File: src/rtl/apb_multi_timer_if.sv
// APB slave bus bundle for the multi-channel timer.
// Handshake: a transfer is a setup cycle (PSEL & !PENABLE) followed by an
// access cycle (PSEL & PENABLE); the access completes on the clock edge where
// PREADY is high. PREADY is always high here, so every access completes after
// exactly one access cycle. PSLVERR is only meaningful during the access cycle.
interface apb_multi_timer_if;
   logic        PSEL;
   logic        PENABLE;
   logic        PWRITE;
   logic [7:0]  PADDR;
   logic [31:0] PWDATA;
   logic [31:0] PRDATA;
   logic        PREADY;
   logic        PSLVERR;

   modport master (
      output PSEL, PENABLE, PWRITE, PADDR, PWDATA,
      input  PRDATA, PREADY, PSLVERR
   );

   modport slave (
      input  PSEL, PENABLE, PWRITE, PADDR, PWDATA,
      output PRDATA, PREADY, PSLVERR
   );
endinterface

File: src/rtl/apb_multi_timer.sv
// NCH independent up-counting timers behind one APB slave. Each channel has a
// LOAD register (terminal value), a read-only VALUE counter and a CTRL register
// (EN, ONESHOT, IRQEN). Terminal events set a sticky, write-1-to-clear STATUS
// bit; irq[i] = STATUS[i] & IRQEN[i]. Unmapped channel addresses raise PSLVERR.
module apb_multi_timer #(
   parameter int NCH   = 4,
   parameter int WIDTH = 32
) (
   input  logic             PCLK,
   input  logic             PRESET,
   apb_multi_timer_if.slave apb,
   output logic [NCH-1:0]   irq,
   output logic             irq_any
);

   logic [3:0]       addr_ch;
   logic [1:0]       addr_off;
   logic             ch_mapped;
   logic             stat_sel;
   logic             addr_err;
   logic             wr_ok;
   logic             rd_setup;
   logic [31:0]      rd_mux;

   logic [WIDTH-1:0] load_q [NCH];
   logic [WIDTH-1:0] cnt_q  [NCH];
   logic [NCH-1:0]   en_q;
   logic [NCH-1:0]   oneshot_q;
   logic [NCH-1:0]   irqen_q;
   logic [NCH-1:0]   status_q;

   logic [NCH-1:0]   load_wr;
   logic [NCH-1:0]   ctrl_wr;
   logic [NCH-1:0]   term;
   logic [NCH-1:0]   w1c_mask;

   logic             unused_ok;

   // Address decode: channel space, the STATUS register, and the error region
   // (channel numbers past NCH, excluding the 0xF global page).
   assign addr_ch   = apb.PADDR[7:4];
   assign addr_off  = apb.PADDR[3:2];
   assign ch_mapped = (int'(addr_ch) < NCH);
   assign stat_sel  = (addr_ch == 4'hF) && (addr_off == 2'd0);
   assign addr_err  = !ch_mapped && (addr_ch != 4'hF);

   assign apb.PREADY  = 1'b1;
   assign apb.PSLVERR = apb.PSEL && apb.PENABLE && addr_err;

   // Erroring writes are dropped entirely.
   assign wr_ok    = apb.PSEL && apb.PENABLE && apb.PWRITE && !addr_err;
   assign rd_setup = apb.PSEL && !apb.PENABLE && !apb.PWRITE;

   assign w1c_mask = (wr_ok && stat_sel) ? apb.PWDATA[NCH-1:0] : '0;

   assign irq     = status_q & irqen_q;
   assign irq_any = |irq;

   // Low address bits and unused write-data bits are intentionally ignored.
   assign unused_ok = ^{apb.PADDR[1:0], apb.PWDATA};

   // Per-channel write strobes and terminal detection; a LOAD write suppresses
   // the terminal event in the same cycle.
   always_comb begin
      load_wr = '0;
      ctrl_wr = '0;
      term    = '0;
      for (int i = 0; i < NCH; i++) begin
         load_wr[i] = wr_ok && ch_mapped && (int'(addr_ch) == i) && (addr_off == 2'd0);
         ctrl_wr[i] = wr_ok && ch_mapped && (int'(addr_ch) == i) && (addr_off == 2'd2);
         term[i]    = !load_wr[i] && en_q[i] && (cnt_q[i] == load_q[i]);
      end
   end

   // Read data selection; reserved and unmapped locations read as zero.
   always_comb begin
      rd_mux = '0;
      if (stat_sel) begin
         rd_mux = 32'(status_q);
      end
      for (int i = 0; i < NCH; i++) begin
         if (ch_mapped && (int'(addr_ch) == i)) begin
            case (addr_off)
               2'd0:    rd_mux = 32'(load_q[i]);
               2'd1:    rd_mux = 32'(cnt_q[i]);
               2'd2:    rd_mux = {29'd0, irqen_q[i], oneshot_q[i], en_q[i]};
               default: rd_mux = '0;
            endcase
         end
      end
   end

   // Channel registers and counters; a CTRL write overrides the one-shot EN clear.
   always_ff @(posedge PCLK) begin
      if (PRESET) begin
         for (int i = 0; i < NCH; i++) begin
            load_q[i] <= '0;
            cnt_q[i]  <= '0;
         end
         en_q      <= '0;
         oneshot_q <= '0;
         irqen_q   <= '0;
      end else begin
         for (int i = 0; i < NCH; i++) begin
            if (load_wr[i]) begin
               load_q[i] <= apb.PWDATA[WIDTH-1:0];
            end

            if (ctrl_wr[i]) begin
               en_q[i]      <= apb.PWDATA[0];
               oneshot_q[i] <= apb.PWDATA[1];
               irqen_q[i]   <= apb.PWDATA[2];
            end else if (term[i] && oneshot_q[i]) begin
               en_q[i] <= 1'b0;
            end

            if (load_wr[i] || !en_q[i] || term[i]) begin
               cnt_q[i] <= '0;
            end else begin
               cnt_q[i] <= cnt_q[i] + WIDTH'(1);
            end
         end
      end
   end

   // Sticky status: hardware set beats a simultaneous write-1-to-clear.
   always_ff @(posedge PCLK) begin
      if (PRESET) begin
         status_q <= '0;
      end else begin
         status_q <= (status_q & ~w1c_mask) | term;
      end
   end

   // Read data is captured at the setup edge so it is stable for the access phase.
   always_ff @(posedge PCLK) begin
      if (PRESET) begin
         apb.PRDATA <= '0;
      end else if (rd_setup) begin
         apb.PRDATA <= rd_mux;
      end
   end

endmodule

File: src/flat_wrapper.sv
// flat-port wrapper written by rule: the top's interface ports become plain ports
module apb_multi_timer_flat 
#(
   parameter int NCH   = 4,
   parameter int WIDTH = 32
)
  (PCLK, PRESET, irq, irq_any, apb_PSEL, apb_PENABLE, apb_PWRITE, apb_PADDR, apb_PWDATA, apb_PRDATA, apb_PREADY, apb_PSLVERR);
  apb_multi_timer_if apb_i ();
  input  logic PCLK;
  input  logic PRESET;
  output logic [NCH-1:0] irq;
  output logic irq_any;
  input wire logic [$bits(apb_i.PSEL)-1:0] apb_PSEL;
  input wire logic [$bits(apb_i.PENABLE)-1:0] apb_PENABLE;
  input wire logic [$bits(apb_i.PWRITE)-1:0] apb_PWRITE;
  input wire logic [$bits(apb_i.PADDR)-1:0] apb_PADDR;
  input wire logic [$bits(apb_i.PWDATA)-1:0] apb_PWDATA;
  output wire logic [$bits(apb_i.PRDATA)-1:0] apb_PRDATA;
  output wire logic [$bits(apb_i.PREADY)-1:0] apb_PREADY;
  output wire logic [$bits(apb_i.PSLVERR)-1:0] apb_PSLVERR;
  assign apb_i.PSEL = apb_PSEL;
  assign apb_i.PENABLE = apb_PENABLE;
  assign apb_i.PWRITE = apb_PWRITE;
  assign apb_i.PADDR = apb_PADDR;
  assign apb_i.PWDATA = apb_PWDATA;
  assign apb_PRDATA = apb_i.PRDATA;
  assign apb_PREADY = apb_i.PREADY;
  assign apb_PSLVERR = apb_i.PSLVERR;
  apb_multi_timer #(.NCH(NCH), .WIDTH(WIDTH)) u_core (.PCLK(PCLK), .PRESET(PRESET), .apb(apb_i), .irq(irq), .irq_any(irq_any));
endmodule
File: config.mk
export PLATFORM = asap7
export DESIGN_NAME = apb_multi_timer_flat
export DESIGN_NICKNAME = d
export VERILOG_FILES = /design/src/rtl/apb_multi_timer_if.sv /design/src/rtl/apb_multi_timer.sv /design/src/flat_wrapper.sv
export SDC_FILE = /design/constraint.sdc
export NUM_CORES = 1
export LEC_CHECK = 0
export ABC_AREA = 1
export BUFFER_PORTS_ARGS = -buffer_cell BUFx2_ASAP7_75t_R
export CORE_UTILIZATION = 34
export CORNER = BC
export CTS_BUF_LIST = BUFx16f_ASAP7_75t_R
export CTS_CLUSTER_SIZE = 24
export DETAILED_ROUTE_END_ITERATION = 6
export PLACE_DENSITY = 0.49
export SYNTH_ARGS = -nofsm -noshare
export SYNTH_HDL_FRONTEND = slang
export SYNTH_SLANG_ARGS = --single-unit
File: constraint.sdc
# times in ps, capacitances in fF
create_clock -name PCLK -period 310 [get_ports PCLK]
set_clock_uncertainty 20 [all_clocks]
set_input_delay 46.5 -clock PCLK [delete_from_list [all_inputs] [get_ports PCLK]]
set_output_delay 46.5 -clock PCLK [all_outputs]
set_load 1 [all_outputs]
# ---- Word-level counts from Yosys, hierarchy flattened
# Memories as Yosys holds them, arrays and structs flattened.
# Index checks and enable logic that the tools add are counted.
dict set report totals {
  register_bits 48
  mem_bits_rw 256
  in_bits 45
  output_inout_bits 39
  wordCells 181
  n_memories 2
}
# name depth word_bits read_ports rd_ports_with_merged_regs write_ports line
set mem_list {}
lappend mem_list {u_core.cnt_q 4 32 4 0 4 apb_multi_timer.sv:26} ;# logic [WIDTH-1:0] cnt_q [NCH];
lappend mem_list {u_core.load_q 4 32 4 0 4 apb_multi_timer.sv:25} ;# logic [WIDTH-1:0] load_q [NCH];
dict set report classes {
  add_sub_neg 4
  magnitude_cmp 1
  n_eq_ne 11
  muxes 68
  bitwise 16
  reduce_logical 65
}
# cell n
set ops {}
lappend ops {{32-bit two-way mux} 16}
lappend ops {{32-bit one-hot mux with 3 select lines} 4}
lappend ops {{32-bit by 1-bit adder with 32-bit output (second input constant)} 4}
lappend ops {{32-bit equality test} 4}
lappend ops {{1-bit two-way mux} 46}
lappend ops {{1-bit logical AND} 38}
lappend ops {{1-bit logical NOT} 12}
lappend ops {{1-bit OR} 12}
lappend ops {{4-bit AND} 2}
lappend ops {{4-bit by 3-bit equality test with 1-bit output (second input constant)} 2}
lappend ops {{1-bit logical OR} 8}
lappend ops {{4-bit two-way mux} 2}
lappend ops {{2-bit nonzero test} 4}
lappend ops {{4-bit by 2-bit equality test with 1-bit output (second input constant)} 1}
lappend ops {{4-bit equality test (second input constant)} 1}
lappend ops {{4-bit logical NOT} 1}
lappend ops {{4-bit by 3-bit less-than comparator with 1-bit output (second input constant)} 1}
lappend ops {{4-bit inequality test (second input constant)} 1}
lappend ops {{4-bit NOT} 1}
lappend ops {{4-bit OR} 1}
lappend ops {{4-bit OR reduction} 1}
lappend ops {{2-bit by 1-bit equality test with 1-bit output (second input constant)} 1}
lappend ops {{2-bit equality test (second input constant)} 1}
lappend ops {{2-bit logical NOT} 1}

# ---- Logic depth before layout (Yosys ltp)
# Gate-level depths: netlist (run 1).
dict set report depth {
  word_depth 17
  mapped_depth 9
  depth_no_buf 9
}

# ---- Worst setup path before layout (run 1)
# OpenSTA, ideal clock, no wires.
dict set report synth_path {
  path_kind {register to register}
  start {mem u_core.cnt_q[1][0]}
  end {mem u_core.cnt_q[1][21]}
  setup_ps 15.3
  arrival_ps 203.3
  required_time_ps 274.7
  setup_slack_ps 71.4
  stages_incl_launch_ff 9
  n_path_buf 0
  synth_period_minus_slack_ps 238.6
  path_cell_list {DFFHQNx1 > NOR2x1 > AND2x4 > NAND2x2 > NOR2x2 > NAND3x2 > NOR2x1 > XOR2x2 > NOR2x2}
}
# element line
set synth_rtl {}
lappend synth_rtl {{start: declaration} apb_multi_timer.sv:26}

==> out/metrics.yaml, run 1 <==
powerDensity_nw_per_um2: 10100
crit_arrival_ps: 296
clockRootBuffer: "BUFx16f"
crit_path_end: "u_core.cnt_q[1][23]"
worstSkewPairLatency_ps: 60
period_share: 0.869
p_int_mw: 2.12
core_region_area_um2: 736
slew_headroom: 0.575
synth-main-ff-cell: "DFFHQNx1"
reg2reg_to: "u_core.cnt_q[1][23]"
cts_made_buffers: 19
postRouteAntennaNets: 0
crit_fanout: 9
ys_seq_elements: 304
htreeDepth: 1
required_ps: 337
synth.top_cell.area_share: 0.349
r2r_cells: 8
yosysWarnings: 1
rrSetupSlack_ps: 41
vias: 17300
cts_max_path_buffers: 3
synth_area_um2: 254
crit_path_start: "u_core.cnt_q[1][27]"
drt_first_pass_iters: 4
grtUsageTotal: 0.0861
gp_congestion: 0.574
synthTopCellsByCount: "350 x INVx1, 304 x DFFHQNx1, 235 x AO22x1"
start_kind: "flip-flop"
p_seq_frac: 0.534
hold_viol_final: 0
synth_nets: 2027
setup_viol: 0
dieArea_um2: 860
routed_wl_um: 6340
yosysUniqueCellTypes: 38
period_needed_ps: 269
placed_area_um2: 264
synth-async-reset-ratio: 0
drv_cap: 0
grt_pass1_vias: 15700
design_area_um2: 277
hpwl_um: 4780
die_w_um: 29.3
rows: 100
routedWlPerCell_um: 2.68
outcome: "complete, no violations"
fin_nets: 2148
min_path_type: "in -> reg"
first_iter_violations: 368
leakagePower_nw: 169
cts_tree: "done"
path_class: "reg -> reg"
postCtsSetupBuffers: 0
clkSlewWorstSetupHoldPaths_ps: 14
yosysTopAreaCell: "DFFHQNx1"
combPwrFrac: 0.056
syn_area_per_cell_um2: 0.128
portBuffers: 80
final_util: 0.376
synth_cells: 1982
drv_slew: 0
grt_max_degree: 77
nFillCells: 3710
r2r-start: "u_core.cnt_q[1][27]"
pin_count: 84
synth.most_common_cell: "INVx1"
diodes: 0
gr-total-overflow: 0
hold_slack_ps: 9.01
tightest_slew_ps: 136
fin_setup_tns_ps: 0
clock_power_share: 0.410
drive_gt1_frac: 0.235
start_util: 0.345
cts_sinks: 304
drcViolationCount: 0
holdPathStages: 3
grt_pass1_wl_um: 9260
area_delta_synth_final_pct: 8.93
peakVddDrop_mv: 5.13
sw_frac_of_total: 0.243
rsz0062_at_grt: "false"
via_per_inst: 7.33
power_mw: 2.80
fmax_mhz: 3710
die_h_um: 29.3
ys_top_cells_by_area: "DFFHQNx1 35%, AO22x1 12%, XNOR2x2 6.4%"
ys_seq_area_frac: 0.349
worstSetupEndpointType: "flip-flop"
p_switching_uw: 680
-- worst max-delay path, cell delays in order, from the launching register on --
cell and delay, ps:
DFFHQNx1 54, XNOR2x2 31, NAND2x1 8, NOR2x1 9, AND3x1 15, NAND2x1 22, OAI21x1 36, BUFx3 35
AOI21x1 12
-- power groups by stage --
stage | combinational [mW] | clock [mW] | sequential (mW)
global route | 0.166 | 1.20 | 1.49
detailed placement | 0.139 | 0 | 1.55
CTS | 0.160 | 1.16 | 1.50
finish | 0.158 | 1.15 | 1.50
floorplan | 0.0847 | 0 | 1.54
global placement | 0.139 | 0 | 1.55
-- worst min-delay path by stage --
| stage | from | end |
|---|---|---|
| CTS | PRESET | u_core.apb.PRDATA[1] |
| global route | apb_PWDATA[2] | u_core.load_q[3][2] |
| finish | apb_PWDATA[2] | u_core.load_q[3][2] |
| floorplan | u_core.apb.PRDATA[13] | u_core.apb.PRDATA[13] |
| detailed placement | u_core.apb.PRDATA[13] | u_core.apb.PRDATA[13] |
| global placement | u_core.apb.PRDATA[8] | u_core.apb.PRDATA[8] |
-- kinds of logic after synthesis --
logic type | share of synthesized area
and+or+nand+nor | 0.221
AOI/OAI and AO/OA | 0.232
buffers and inverters | 0.0901
DFF | 0.349
xor gates and xnor gates | 0.107
other | 0.000172
-- state kept, by name (all words and copies together) (netlist names) --
register	flops
u_core.en_q	4
u_core.oneshot_q	4
u_core.cnt_q	128
u_core.irqen_q	4
u_core.apb.PRDATA	32
u_core.load_q	128
u_core.status_q	4
-- stage by stage --
stage	cells	setup slack, ps
finish	2364	40.6
global route	2364	30.2
CTS	2364	37.6
detailed placement	2263	40.4
global placement	2263	40.3
floorplan	1982	71.4
-- area by class of cell --
class,count,area (µm²),area share
multi-input cells,1227,143,0.515
flip-flops and latches,304,88.6,0.320
inverters,354,15.5,0.0562
repair buffers,196,15.5,0.0560
well taps,251,7.32,0.0265
clock buffers,19,6.09,0.0220
clock inverters,12,0.991,0.00358
tie cells,1,0.0437,0.000158
-- metal layers --
metal | share of wire | wire length (µm) | global-route usage
M2 | 0.47 | 2950 | 0.228
M4 | 0.066 | 416 | 0.0158
M7 | 0 | 0 | 0
M5 | 0.016 | 103 | 0.0114
M6 | 0 | 0 | 0
M3 | 0.45 | 2860 | 0.164
-- cell usage in the layout, fill, tap and decap left out, types with 4 or more instances in the layout --
cell type / count
INVx1: 354
DFFHQNx1: 304
AO22x1: 235
NOR2x1: 170
NAND2x1: 155
BUFx2: 150
XNOR2x2: 101
AND3x1: 93
XOR2x2: 69
AOI21x1: 65
AND2x2: 64
AO21x1: 62
BUFx3: 37
NOR3x1: 31
AND4x1: 25
AOI22x1: 22
AO32x1: 21
BUFx16f: 19
OAI21x1: 18
AOI221x1: 17
NAND3x1: 15
OR4x1: 14
OA21x2: 14
AOI211x1: 10
INVx2: 9
BUFx6f: 9
NOR2x2: 6
NAND2x2: 4
OA211x2: 4
-- timing repair --
action	in CTS	in global routing
endpoints found under the hold margin	142	0
hold buffers	70	0
resized for setup	0	0
Power figures use the tool's default switching activity.
==> run 2, diff against run 1 <==
--- a/config.mk
+++ b/config.mk
@@ -12,7 +12,7 @@
 export CTS_BUF_LIST = BUFx16f_ASAP7_75t_R
 export CTS_CLUSTER_SIZE = 24
 export DETAILED_ROUTE_END_ITERATION = 6
-export PLACE_DENSITY = 0.49
+export GPL_TIMING_DRIVEN = 0
 export SYNTH_ARGS = -nofsm -noshare
 export SYNTH_HDL_FRONTEND = slang
 export SYNTH_SLANG_ARGS = --single-unit
==> run 2 against run 1 <==
  * Sequential power barely moved
  * Cell count grew 2.1%
  * Global-route usage up 0.76 points
  * Critical endpoint is now u_core.cnt_q[0][19]
  * Wire length rose by 8.9%
  * Die area unchanged
  * Largest cell class unchanged
==> out/metrics.yaml, run 2 (synthesis results as in run 1) <==
cts_max_path_buffers: 3
vias: 18000
rows: 100
r2r_cells: 8
outcome: "complete, no violations"
worst_path_largest_cell_delay_ps: 50
reg2reg_to: "u_core.cnt_q[0][19]"
gp_congestion: 0.604
leakagePower_nw: 171
drv_slew: 0
worstSkewPairLatency_ps: 60
period_share: 0.843
tightest_slew_ps: 70.8
crit_arrival_ps: 289
drv_cap: 0
drive_gt1_frac: 0.252
drt_first_pass_iters: 4
path_cells: "XNOR2x2 > NAND2x1 > NOR2x1 > NAND2x1 > NOR2x1 > AOI21x1 > BUFx3 > AND3x1"
postRouteAntennaNets: 0
clkSlewWorstSetupHoldPaths_ps: 15
drcViolationCount: 0
fin_setup_tns_ps: 0
portBuffers: 79
diodes: 0
clockRootBuffer: "BUFx16f"
die_w_um: 29.3
path_class: "reg -> reg"
grt_pass1_wl_um: 9910
crit_fanout: 10
slew_headroom: 0.779
rsz0062_at_grt: "false"
postCtsSetupBuffers: 0
start_util: 0.345
slowest_stage: "DFFHQNx1"
layout_common_cells: "352 x INVx1, 304 x DFFHQNx1, 235 x BUFx2, 235 x AO22x1, 172 x NOR2x1"
powerDensity_nw_per_um2: 10400
peakVddDrop_mv: 4.29
first_iter_violations: 300
cts_tree: "done"
routed_wl_um: 6900
pin_count: 84
path_buf_inv: 1
required_ps: 338
cp_top_family: "simple AND/OR/NAND/NOR gates"
hpwl_um: 5440
crit_cells: 8
rrSetupSlack_ps: 49
layout_commonest_cell: "INVx1"
gr-total-overflow: 0
grt_pass1_vias: 16400
start_kind: "flip-flop"
cts_made_buffers: 18
via_per_inst: 7.48
setup_viol: 0
fin_nets: 2195
htreeDepth: 1
area_delta_synth_final_pct: 10.2
crit_path_end: "u_core.cnt_q[0][19]"
r2r-start: "u_core.cnt_q[0][25]"
grt_max_degree: 25
grtUsageTotal: 0.0937
hold_slack_ps: 7.41
fmax_mhz: 3830
period_needed_ps: 261
worstSetupEndpointType: "flip-flop"
hold_viol_final: 0
routedWlPerCell_um: 2.86
core_region_area_um2: 736
reg_top3: "u_core.cnt_q (128), u_core.load_q (128), u_core.apb.PRDATA (32)"
pre_cts_slack_ps: 31.6
final_util: 0.380
die_h_um: 29.3
min_path_type: "in -> reg"
cts_sinks: 304
crit_path_start: "u_core.cnt_q[0][25]"
dieArea_um2: 860
worst_slack_ps: 48.8
==> run 2: what timing repair did <==
action | CTS | global route
resized for setup | 0 | 0
hold endpoints to repair | 135 | 0
hold buffers | 69 | 0
==> run 2: final cells by class <==
cell class,instances,area [µm²]
fillers,3615,457
multi-input cells,1227,142
flip-flops and latches,304,88.6
inverters,354,15.5
repair buffers,148,10.8
plain buffers,96,7.33
well taps,251,7.32
clock buffers,22,7.06
clock inverters,10,0.612
tie cells,1,0.0437
==> run 2: metal layers <==
| metal | GRT usage | vias up | wire, µm |
|---|---|---|---|
| M1 | - | 6884 | - |
| M2 | 0.224 | 10100 | 2760 |
| M3 | 0.198 | 947 | 3420 |
| M4 | 0.0166 | 112 | 596 |
| M5 | 0.0138 | 2 | 130 |
| M6 | 0 | 0 | 0 |
| M7 | 0 | - | 0 |
==> run 2: where the power goes <==
part	total [mW]	internal [mW]	leakage (nW)	switching [mW]
combinational	0.172	0.0600	113	0.112
clock	1.23	0.657	7.53	0.572
sequential	1.50	1.49	50.1	0.00729
==> run 2: worst register-to-register path, delay by kind of cell (launching register included) <==
| family | cells | stage delay [ps] |
|---|---|---|
| AO/OA/AOI/OAI | 1 | 37 |
| XOR/XNOR | 1 | 31 |
| buffers and inverters | 1 | 33 |
| flip-flops | 1 | 50 |
| AND/OR/NAND/NOR | 5 | 80 |
==> run 2: per-stage QoR <==
| stage | cell area, µm² | power, mW | std cells |
|---|---|---|---|
| after detailed placement | 267 | 1.70 | 2312 |
| after CTS | 280 | 2.90 | 2413 |
| final | 280 | 2.90 | 2413 |
| after floorplan | 254 | 1.63 | 1982 |
| after global routing | 280 | 2.95 | 2413 |
| after global placement | 267 | 1.70 | 2312 |
==> run 2: worst min-delay path by stage <==
stage / start / end / slack [ps] / depth (start not counted)
3_5_place_dp: u_core.apb.PRDATA[8] / u_core.apb.PRDATA[8] / 22 / 1
2_1_floorplan: u_core.apb.PRDATA[13] / u_core.apb.PRDATA[13] / 21 / 1
5_1_grt: apb_PWDATA[2] / u_core.load_q[1][2] / 3 / 3
3_3_place_gp: u_core.apb.PRDATA[8] / u_core.apb.PRDATA[8] / 23 / 1
6_report: apb_PWDATA[1] / u_core.load_q[3][1] / 7 / 3
4_1_cts: apb_PWDATA[2] / u_core.load_q[1][2] / 2 / 3
